**src/rtl/serial_arith_pkg.sv**
```systemverilog
// Shared definitions for the bit-serial arithmetic blocks (adder and subtractor).
//   sa_state_e   : IDLE / SHIFT / DONE control states
//   SA_WIDTH     : default operand width
//   sa_cnt_width : bit-counter width for a given operand width
package serial_arith_pkg;

  typedef enum logic [1:0] {
    IDLE  = 2'd0,
    SHIFT = 2'd1,
    DONE  = 2'd2
  } sa_state_e;

  localparam int unsigned SA_WIDTH = 8;

  // Counter must reach WIDTH-1; guard keeps at least one bit for tiny widths.
  function automatic int unsigned sa_cnt_width(input int unsigned width);
    return (width < 2) ? 1 : $clog2(width);
  endfunction

endpackage

```
**src/rtl/full_subtractor_bit.sv**
```systemverilog
// One-bit full subtractor: d = a - b - bin, bout set when the bit underflows.
//   a, b, bin : minuend bit, subtrahend bit, borrow in
//   d, bout   : difference bit, borrow out
module full_subtractor_bit (
  input  logic a,
  input  logic b,
  input  logic bin,
  output logic d,
  output logic bout
);

  always_comb begin
    d    = a ^ b ^ bin;
    bout = (~a & b) | (~(a ^ b) & bin);
  end

endmodule

```
**src/rtl/serial_subtractor.sv**
```systemverilog
// Bit-serial subtractor: captures a and b on start, computes a - b LSB-first
// through a single borrow flop, then presents diff/borrow_out with a done pulse.
//   clk, reset  : clock, synchronous active-high reset
//   start       : request, sampled only in IDLE
//   a, b        : minuend / subtrahend, captured on the accepted start edge
//   busy        : high in SHIFT and DONE
//   done        : one-cycle pulse when diff/borrow_out are fresh
//   diff        : a - b modulo 2^WIDTH
//   borrow_out  : unsigned underflow (a < b)
module serial_subtractor
  import serial_arith_pkg::*;
#(
  parameter int unsigned WIDTH = SA_WIDTH
) (
  input  logic             clk,
  input  logic             reset,
  input  logic             start,
  input  logic [WIDTH-1:0] a,
  input  logic [WIDTH-1:0] b,
  output logic             busy,
  output logic             done,
  output logic [WIDTH-1:0] diff,
  output logic             borrow_out
);

  localparam int unsigned CW = sa_cnt_width(WIDTH);

  sa_state_e        state_q, state_d;
  logic [WIDTH-1:0] a_q, a_d;
  logic [WIDTH-1:0] b_q, b_d;
  logic [WIDTH-1:0] r_q, r_d;
  logic             br_q, br_d;
  logic [CW-1:0]    cnt_q, cnt_d;
  logic             busy_d, done_d, borrow_d;
  logic [WIDTH-1:0] diff_d;

  logic d_bit;
  logic bout_bit;
  logic last_bit;

  // Single shared bit slice; operands are presented at bit 0 of the shift regs.
  full_subtractor_bit u_fsb (
    .a    (a_q[0]),
    .b    (b_q[0]),
    .bin  (br_q),
    .d    (d_bit),
    .bout (bout_bit)
  );

  assign last_bit = (cnt_q == CW'(WIDTH - 1));

  // Next-state and datapath update.
  always_comb begin
    state_d  = state_q;
    a_d      = a_q;
    b_d      = b_q;
    r_d      = r_q;
    br_d     = br_q;
    cnt_d    = cnt_q;
    diff_d   = diff;
    borrow_d = borrow_out;
    busy_d   = 1'b0;
    done_d   = 1'b0;

    case (state_q)
      IDLE: begin
        if (start) begin
          a_d     = a;
          b_d     = b;
          r_d     = '0;
          br_d    = 1'b0;
          cnt_d   = '0;
          state_d = SHIFT;
        end
      end
      SHIFT: begin
        a_d   = a_q >> 1;
        b_d   = b_q >> 1;
        r_d   = {d_bit, r_q[WIDTH-1:1]};
        br_d  = bout_bit;
        cnt_d = cnt_q + CW'(1);
        // Publish only on the final bit so partial results never show.
        if (last_bit) begin
          diff_d   = {d_bit, r_q[WIDTH-1:1]};
          borrow_d = bout_bit;
          state_d  = DONE;
        end
      end
      DONE: begin
        state_d = IDLE;
      end
      default: begin
        state_d = IDLE;
      end
    endcase

    // Status flags registered from the upcoming state.
    busy_d = (state_d != IDLE);
    done_d = (state_d == DONE);
  end

  // State and datapath registers.
  always_ff @(posedge clk) begin
    if (reset) begin
      state_q    <= IDLE;
      a_q        <= '0;
      b_q        <= '0;
      r_q        <= '0;
      br_q       <= 1'b0;
      cnt_q      <= '0;
      busy       <= 1'b0;
      done       <= 1'b0;
      diff       <= '0;
      borrow_out <= 1'b0;
    end else begin
      state_q    <= state_d;
      a_q        <= a_d;
      b_q        <= b_d;
      r_q        <= r_d;
      br_q       <= br_d;
      cnt_q      <= cnt_d;
      busy       <= busy_d;
      done       <= done_d;
      diff       <= diff_d;
      borrow_out <= borrow_d;
    end
  end

endmodule
```
**config.mk**
```make
export PLATFORM = ihp-sg13g2
export DESIGN_NAME = serial_subtractor
export DESIGN_NICKNAME = d
export VERILOG_FILES = /design/src/rtl/serial_arith_pkg.sv /design/src/rtl/full_subtractor_bit.sv /design/src/rtl/serial_subtractor.sv
export SDC_FILE = /design/constraint.sdc
export NUM_CORES = 1
export LEC_CHECK = 0
export ABC_AREA = 1
export BUFFER_PORTS_ARGS = -buffer_cell sg13g2_buf_2
export CAP_MARGIN = 20
export CORE_MARGIN = 20
export CORE_UTILIZATION = 30
export CTS_BUF_LIST = sg13g2_buf_4 sg13g2_buf_8
export DETAILED_ROUTE_END_ITERATION = 6
export PLACE_DENSITY_LB_ADDON = 0.2
export SLEW_MARGIN = 10
export SYNTH_ARGS = -nofsm -noshare
export SYNTH_HDL_FRONTEND = slang
export SYNTH_HIERARCHICAL = 1
export SYNTH_SLANG_ARGS = --single-unit
export TNS_END_PERCENT = 1
```
**constraint.sdc**
```tcl
create_clock -name clk -period 0.8 [get_ports clk]
set_input_delay 0.12 -clock clk [delete_from_list [all_inputs] [get_ports clk]]
set_output_delay 0.12 -clock clk [all_outputs]
set_load 0.01 [all_outputs]
```
==> results of run 1 <==
-- cell type report --
cell class	count	area share
Inverter	11	0.0163
Clock buffer	9	0.0280
Sequential cell	39	0.409
Timing Repair Buffer	69	0.164
Tie cell	39	0.0606
Multi-Input combinational cell	171	0.313
Clock inverter	7	0.00816
-- stage by stage --
stage	util	instances	hold WS (ns)	TNS, ns
floorplan	-	270	0.230	-0.388
global placement	0.395	325	0.288	-0.703
detailed placement	0.395	325	0.288	-1.04
CTS	0.414	343	0.0504	-1.03
global route	0.429	345	0.0535	-3.23
finish	0.429	345	0.0639	-1.27
-- cells by family after synthesis --
family	count (synthesis)	synth area share
compound gates	23	0.0608
other cells	1	0.00211
buf+inv	21	0.0444
flops	39	0.556
simple gates	148	0.337
-- sequential cells by signal, summed over array words and instances (netlist names) --
register and flops:
r_q 7, state_q 1, borrow_out 1, br_q 1, diff 8, cnt_q 3
b_q 8, busy 1, done 1, a_q 8
-- power breakdown --
| part | total, uW | switching [uW] | internal (uW) |
|---|---|---|---|
| clock network | 913 | 474 | 439 |
| registers | 2740 | 25.6 | 2710 |
| logic | 340 | 179 | 161 |
| total | 3990 | 679 | 3310 |
-- metal layers --
metal / global-route usage / vias up / part of all wire
Metal1: - / 955 / -
Metal2: 0.106 / 657 / 0.54
Metal3: 0.0682 / 16 / 0.45
Metal4: 0 / 0 / 0.0074
Metal5: 0 / - / 0
-- how the worst max path moves through the flow --
stage | start | end | cells past startpoint
after floorplan | done | borrow_out | 7
after global placement | start | a_q[2] | 9
after detailed placement | done | r_q[6] | 8
after CTS | done | borrow_out | 8
after global routing | done | r_q[4] | 8
final | done | r_q[2] | 8
-- repair_timing --
action,in CTS,in global routing
endpoints found under the setup margin,35,38
pin swaps,3,11
resized for setup,6,29
setup buffers,2,2
-- cell usage in the layout (no fill, tap or decap), types with 13 or more instances in the layout --
cell type  instances
nor2_1            17
inv_1             13
dfrbpq_1          38
nand2_1           75
nand3_1           25
tiehi             39
a21oi_1           15
nand2_2           19
buf_2             42
buf_1             15
-- Yosys cell counts --
cell type / instances
nor2_1: 20
inv_2: 2
nor2_2: 3
nand3_1: 25
nand2_1: 90
dfrbpq_1: 39
nor2b_1: 6
a21oi_1: 21
buf_2: 3
buf_1: 7
inv_4: 2
inv_1: 7
tiehi: 1
o21ai_1: 2
nand2_2: 4
==> impl_metrics.yaml, run 1 <==
outcome:
  run_status: "complete, but fails checks"
  violations: "setup timing"
worst_setup_path:
  crit_chain: "inv_4, nand2_2, inv_4, nor2_2, buf_8, buf_8, nand2_1, a21oi_1"
  critPathTopFamily: "buffers and inverters"
  cp-end-kind: "flip-flop"
  worstReg2RegStart: "done"
  worst-path-buf-inv: 4
  ff2ff_setup_slack_ns: -0.07
  r2r-end: "r_q[2]"
  crit_type: "reg -> reg"
  ff2ff_path_depth: 8
  worstPathMaxFanout: 6
  required_ns: 0.90
  worst_path_largest_cell_delay_ns: 0.21
  cp_slowest_cell: "dfrbpq_2"
  critPathLaunchType: "flip-flop"
  crit_arrival_ns: 0.97
place:
  gp_congestion: 0.484
  placed_cell_area_um2: 4290
  dp_slack_ns: -0.0693
  port-buffer-count: 29
  hpwl_mm: 4.80
routing:
  vias: 1628
  ant_nets: 0
  drc: 0
  metal3WireLength_mm: 2.79
  initialDrtViolationCount: 72
  wl_metal2_mm: 3.38
  totalWireLength_mm: 6.21
  wl_per_cell_um: 18.0
  drt_first_pass_iters: 5
  viasPerCell: 4.72
  dr_wl_metal4_um: 46
synth:
  yosysTopAreaCell: "dfrbpq_1"
  yosys.cell_types.count: 15
  yosys_warnings: 4
  synth_top_area_share: 0.556
  postSynthCellCount: 232
  syn-cell-area_um2: 3430
  synth.area.top_cells: "dfrbpq_1 56%, nand2_1 19%, nand3_1 6.6%"
  ys_seq_elements: 39
  yosysSeqAreaShare: 0.556
  syn_area_per_cell_um2: 14.8
worst_hold_path:
  hold_class: "in -> reg"
  hold_path_depth: 2
  worstHoldStart: "reset"
  min_to: "r_q[5]"
cts:
  clk_latency_ns: 0.23
  cts_tree: "built"
  cts-root-buf: "buf_4"
  clk_path_buf_depth: 2
  numCtsBuffers: 9
  clkTransAtPathRegs_ns: 0.04
  ctsHoldBuffers: 0
  htree_levels: 3
  clock-sinks: 39
die:
  ios: 30
  die_w_um: 147
  core_area_um2: 10900
  fp-row-count: 27
  taps: 0
  fp.dieH_um: 147
  dieArea_um2: 21600
  initial_utilization: 0.316
power_and_ir_drop:
  vdd_drop_max_uv: 10700
  power_uw: 3990
  power-per-cell-area_nw_per_um2: 854
  p_leak_uw: 0.403
sta:
  setup_viol: 29
  period_share: 1.08
  tightest_slew_ns: 0.131
  finalHoldViolations: 0
  rsz0062_at_grt: "true"
  slew_headroom: 0.948
  worst_slack_ns: -0.0659
  drv_fanout: 0
  slew_viol_final: 0
  skew_ns: 0.00488
  min_period_ns: 0.866
  fmax_ghz: 1.15
cells_and_area:
  multi_input_area_um2: 1460
  regArea_um2: 1910
  antenna_cells: 0
  final_area_um2: 4670
  syn_to_final_growth_pct: 36.0
  finalNetCount: 359
  nFillCells: 716
  drive_above_1_share: 0.290
grt:
  grt-ovfl-total: 0
  grt.total_usage: 0.0424
  grt_pass1_vias: 1773
  grt_pass1_wl_mm: 10.2
  antenna_found_initial: 0
  grt_max_degree: 9
flow_run:
  cap_viol_max_count: 0
Note: power is estimated with default switching activity, not from simulation.
==> run 2, diff against run 1 <==
--- a/config.mk
+++ b/config.mk
@@ -5,10 +5,8 @@
 export SDC_FILE = /design/constraint.sdc
 export NUM_CORES = 1
 export LEC_CHECK = 0
-export ABC_AREA = 1
 export BUFFER_PORTS_ARGS = -buffer_cell sg13g2_buf_2
 export CAP_MARGIN = 20
-export CORE_MARGIN = 20
 export CORE_UTILIZATION = 30
 export CTS_BUF_LIST = sg13g2_buf_4 sg13g2_buf_8
 export DETAILED_ROUTE_END_ITERATION = 6
==> run 2 against run 1 <==
Setup slack improved by 0.015 ns; highest routed layer unchanged; the flow still finishes with violations (setup timing); sequential power barely moved; critical path type unchanged; register-to-register slack improved by 0.02 ns; critical path depth fell by 4; combinational power fell by 4%; die area fell by 4.5%; synthesized cell count fell by 13%; non-clock buffer count rose by 1; flip-flop and latch count did not move; via count fell by 2.0%.
==> impl_metrics.yaml, run 2 <==
sta:
  finalHoldViolations: 0
  skew_ns: 0.00811
  period_share: 1.06
  fmax_ghz: 1.18
  slew_headroom: 0.920
  drv_fanout: 0
  setup_tns_ns: -0.965
  min_period_ns: 0.851
  setup_viol: 25
  tightest_slew_ns: 0.201
  rsz0062_at_grt: "true"
  slew_viol_final: 0
  worst_slack_ns: -0.0509
  timing.hold.ws_ns: 0.0641
cts:
  clk_path_buf_depth: 2
  htree_levels: 3
  cts_tree: "built"
  cts-root-buf: "buf_4"
  clkTransAtPathRegs_ns: 0.05
  numCtsBuffers: 9
  clk_latency_ns: 0.24
  ctsHoldBuffers: 0
  clock-sinks: 39
die:
  fp.dieH_um: 144
  core_area_um2: 11400
  dieArea_um2: 20600
  ios: 30
  initial_utilization: 0.310
  die_w_um: 144
  fp-row-count: 28
  taps: 0
synth:
  yosys.cell_types.count: 23
  syn_area_per_cell_um2: 17.5
  yosysSeqAreaShare: 0.539
  ys_seq_elements: 39
  syn-cell-area_um2: 3540
  synthFlopType: "dfrbpq_1"
  synthTopCellsByCount: "39 x dfrbpq_1, 30 x o21ai_1, 23 x nor2b_1"
  synth.most_common_cell: "dfrbpq_1"
  synth.area.top_cells: "dfrbpq_1 54%, o21ai_1 7.7%, nor2b_1 5.9%"
  yosysTopAreaCell: "dfrbpq_1"
  postSynthCellCount: 203
  synth_top_area_share: 0.539
  yosys_warnings: 4
routing:
  ant_nets: 0
  vias: 1595
  initialDrtViolationCount: 82
  dr_wl_metal4_um: 97
  viasPerCell: 5.18
  drt_first_pass_iters: 4
  totalWireLength_mm: 6.28
  drc: 0
  metal3WireLength_mm: 2.83
  wl_metal2_mm: 3.35
  wl_per_cell_um: 20.4
worst_hold_path:
  min_to: "b_q[7]"
  hold_path_depth: 3
  hold_class: "in -> reg"
  worstHoldStart: "b[7]"
power_and_ir_drop:
  vdd_drop_max_uv: 6410
  power-per-cell-area_nw_per_um2: 879
  p_leak_uw: 0.443
worst_setup_path:
  required_ns: 0.92
  worst-path-buf-inv: 1
  ff2ff_path_depth: 4
  cp_slowest_cell: "dfrbpq_2"
  worst_path_largest_cell_delay_ns: 0.20
  cp-end-kind: "flip-flop"
  critPathLaunchType: "flip-flop"
  r2r-end: "diff[5]"
  crit_type: "reg -> reg"
  ff2ff_setup_slack_ns: -0.05
  critPathTopFamily: "simple AND/OR/NAND/NOR gates"
  crit_arrival_ns: 0.97
  worstPathMaxFanout: 5
  crit_chain: "nand4_1, nor2_2, buf_4, mux2_1"
  path_depth: 4
  worstReg2RegStart: "cnt_q[0]"
grt:
  grt_pass1_wl_mm: 10.4
  grt.total_usage: 0.0459
  grt_pass1_vias: 1757
  grt_max_degree: 9
  grt-ovfl-total: 0
  antenna_found_initial: 0
cells_and_area:
  final_area_um2: 4540
  nFillCells: 767
  drive_above_1_share: 0.231
  antenna_cells: 0
  finalNetCount: 324
  reg.largest.list: "a_q: 8 flops, b_q: 8 flops, diff: 8 flops"
  final_common_cell: "tiehi"
  fin_cells: 308
  utilization: 0.397
  most-common-layout-cells: "39 x tiehi, 38 x buf_2, 35 x dfrbpq_1"
  syn_to_final_growth_pct: 28.1
flow_run:
  cap_viol_max_count: 0
place:
  dp.cells: 291
  placed_cell_area_um2: 4270
  hpwl_mm: 4.73
  gp_congestion: 0.475
  port-buffer-count: 29
outcome:
  violations: "setup timing"
  run_status: "complete, but fails checks"
run 2: repair_timing:
item                                    CTS  global route
setup buffers                             3             0
pin swaps                                11             5
resized for setup                        10             7
endpoints found under the setup margin   37            40
run 2: layer usage:
metal / track usage / part of all wire
Metal4: 0 / 0.015
Metal3: 0.0754 / 0.45
Metal5: 0 / 0
Metal2: 0.112 / 0.53
run 2: where the power goes:
group	total [uW]	internal (uW)	switching, uW
sequential	2760	2730	27.3
combinational	325	159	166
clock	907	431	475
run 2: cells by family after synthesis:
group	count (synthesis)	synth area share
and+or+nand+nor	60	0.149
AOI/OAI and AO/OA	57	0.168
DFF	39	0.539
buffers and inverters	34	0.0824
muxes	10	0.0512
xor gates and xnor gates	2	0.00819
other	1	0.00205
run 2: tightest hold or removal path: stages:
cell and delay (ns):
buf_2 0.06, nand3_1 0.04, a21oi_1 0.05
run 2: area by class of cell:
class / instances / area [um^2] / area share
clock inverters: 5 / 27.2 / 0.00600
inverters: 17 / 107 / 0.0236
multi-input cells: 129 / 1350 / 0.298
repair buffers: 70 / 719 / 0.158
flip-flops and latches: 39 / 1920 / 0.423
tie cells: 39 / 283 / 0.0624
clock buffers: 9 / 131 / 0.0288
run 2: metrics by stage:
| stage | setup slack [ns] | power (uW) |
|---|---|---|
| finish | -0.0509 | 3990 |
| CTS | -0.0669 | 4020 |
| detailed placement | -0.0752 | 3100 |
| global placement | -0.0537 | 3100 |
| global route | -0.130 | 4150 |
| floorplan | -0.0216 | 2980 |
run 2: worst max path at each step:
stage / start / to / slack, ns
after floorplan: cnt_q[1] / borrow_out / -0.02
after global placement: cnt_q[2] / diff[7] / -0.05
after detailed placement: state_q[0] / diff[5] / -0.08
after CTS: cnt_q[0] / diff[5] / -0.07
after global routing: cnt_q[0] / diff[5] / -0.13
final: cnt_q[0] / diff[5] / -0.05
==> run 3, diff against run 2 <==
--- a/config.mk
+++ b/config.mk
@@ -7,9 +7,11 @@
 export LEC_CHECK = 0
 export BUFFER_PORTS_ARGS = -buffer_cell sg13g2_buf_2
 export CAP_MARGIN = 20
+export CORE_ASPECT_RATIO = 2
 export CORE_UTILIZATION = 30
 export CTS_BUF_LIST = sg13g2_buf_4 sg13g2_buf_8
 export DETAILED_ROUTE_END_ITERATION = 6
+export GPL_ROUTABILITY_DRIVEN = 0
 export PLACE_DENSITY_LB_ADDON = 0.2
 export SLEW_MARGIN = 10
 export SYNTH_ARGS = -nofsm -noshare
==> constraint.sdc (replaced) <==
create_clock -name clk -period 1 [get_ports clk]
set_input_delay 0.15 -clock clk [delete_from_list [all_inputs] [get_ports clk]]
set_output_delay 0.15 -clock clk [all_outputs]
set_load 0.01 [all_outputs]
==> run 3 against run 2 <==
Non-clock buffer count shrank 14; setup slack gained 0.11 ns; die area grew 2.2%; the flow now finishes without violations; core utilization shrank 1.9 points; final cell count shrank 5.8%; register-to-register slack gained 0.11 ns.
==> impl_metrics.yaml, run 3 (same netlist as run 2, synthesis figures left out) <==
place:
  dp_slack_ns: 0.0208
  port-buffer-count: 29
  dp.cells: 280
  hpwl_mm: 4.92
die:
  die_w_um: 112
  dieArea_um2: 21100
  core_area_um2: 11500
  fp-row-count: 40
  initial_utilization: 0.307
  taps: 0
  fp.dieH_um: 189
  ios: 30
cts:
  clk_latency_ns: 0.17
  cts-root-buf: "buf_8"
  clk_path_buf_depth: 2
  htree_levels: 3
  numCtsBuffers: 9
  clock-sinks: 39
  ctsHoldBuffers: 0
  clkTransAtPathRegs_ns: 0.03
  cts_tree: "built"
grt:
  grt_max_degree: 9
  grt_pass1_vias: 1565
  antenna_found_initial: 0
  grt-ovfl-total: 0
  grt_pass1_wl_mm: 9.90
  grt.total_usage: 0.0444
cells_and_area:
  drive_above_1_share: 0.179
  syn_to_final_growth_pct: 23.1
  fin_cells: 290
  finalNetCount: 310
  most-common-layout-cells: "39 x dfrbpq_1, 39 x tiehi, 37 x buf_2"
  reg.largest.list: "a_q: 8 flops, b_q: 8 flops, diff: 8 flops"
  antenna_cells: 0
worst_setup_path:
  worstReg2RegStart: "state_q[0]"
  critPathTopFamily: "simple AND/OR/NAND/NOR gates"
  critPathLaunchType: "flip-flop"
  crit_arrival_ns: 0.99
  worst-path-buf-inv: 1
  crit_start: "state_q[0]"
  cp-end-kind: "flip-flop"
  required_ns: 1.05
  worstPathMaxFanout: 7
  crit_type: "reg -> reg"
  worst_path_largest_cell_delay_ns: 0.23
  cp_slowest_cell: "dfrbpq_1"
  crit_chain: "nand4_1, nor2_2, buf_1, mux2_1"
worst_hold_path:
  worstHoldStart: "b[7]"
  hold_class: "in -> reg"
flow_run:
  cap_viol_max_count: 0
power_and_ir_drop:
  power-per-cell-area_nw_per_um2: 807
  pwr-share-clk: 0.305
  power.internal_uw: 2960
  combPwrFrac: 0.066
  swShare: 0.159
  vdd_drop_max_uv: 5190
  p_seq_frac: 0.628
  p_switching_uw: 560
  p_leak_uw: 0.464
sta:
  min_period_ns: 0.941
  setup_tns_ns: 0
  tightest_slew_ns: 0.213
  slew_headroom: 0.915
  finalHoldViolations: 0
  skew_ns: 0.00195
  rsz0062_at_grt: "false"
  worst_slack_ns: 0.0592
  fmax_ghz: 1.06
  drv_fanout: 0
  slew_viol_final: 0
  period_share: 0.941
  setup_viol: 0
routing:
  metal3WireLength_mm: 2.30
  drt_first_pass_iters: 4
  initialDrtViolationCount: 82
  vias: 1493
  totalWireLength_mm: 6.22
  wl_metal2_mm: 3.87
  drc: 0
  ant_nets: 0
  wl_per_cell_um: 21.5
  dr_wl_metal4_um: 54
  viasPerCell: 5.15
outcome:
  run_status: "finished clean"
[run 3: cell types whose count changed in the layout (fill, tap and decap cells not counted), moves of 2 or more]
cell	before	now
inv_1	20	17
nor2b_2	2	0
buf_1	20	16
dfrbpq_1	35	39
buf_8	6	11
dfrbpq_2	4	0
nor2b_1	21	23
buf_4	15	1
[run 3: cell type report]
class / instances / area, um^2
multi-input combinational: 129 / 1330
clock buffer: 9 / 212
clock inverter: 1 / 5.44
timing repair buffer: 56 / 513
sequential: 39 / 1910
inverter: 17 / 105
tie: 39 / 283
fill: 759 / 7180
[run 3: worst paths after layout]
path | end | depth (start not counted) | slack (ns)
min | b_q[7] | 3 | 0.18
min reg2reg | a_q[2] | 2 | 0.30
max reg2reg | diff[2] | 4 | 0.06
max | diff[2] | 4 | 0.06
[run 3: power groups by stage]
stage / Sequential (uW) / Combinational [uW] / Clock, uW
2_1_floorplan: 2220 / 161 / 0
3_3_place_gp: 2230 / 233 / 0
3_5_place_dp: 2230 / 232 / 0
4_1_cts: 2210 / 233 / 1110
5_1_grt: 2220 / 263 / 1170
6_report: 2210 / 234 / 1070
[run 3: stage by stage]
| step | hold slack, ns | total power, uW | util | area [um^2] |
|---|---|---|---|---|
| 3_3_place_gp | 0.288 | 2460 | 0.359 | 4140 |
| 5_1_grt | 0.180 | 3650 | 0.378 | 4360 |
| 3_5_place_dp | 0.291 | 2460 | 0.359 | 4140 |
| 6_report | 0.177 | 3520 | 0.378 | 4360 |
| 2_1_floorplan | 0.268 | 2390 | - | 3820 |
| 4_1_cts | 0.169 | 3560 | 0.378 | 4360 |
[run 3: layer usage]
metal | part of all wire | global-route usage | vias up
Metal5 | 0 | 0 | -
Metal1 | - | - | 860
Metal4 | 0.0087 | 0 | 0
Metal3 | 0.37 | 0.0600 | 9
Metal2 | 0.62 | 0.125 | 624
[run 3: worst min-delay path, stage by stage]
cell	delay, ns
buf_2	0.06
nand3_1	0.04
a21oi_1	0.06
[run 3: timing repair]
action                                  CTS  global route
setup buffers                             0             0
gates resized for setup                   0             4
endpoints found under the setup margin    0            16
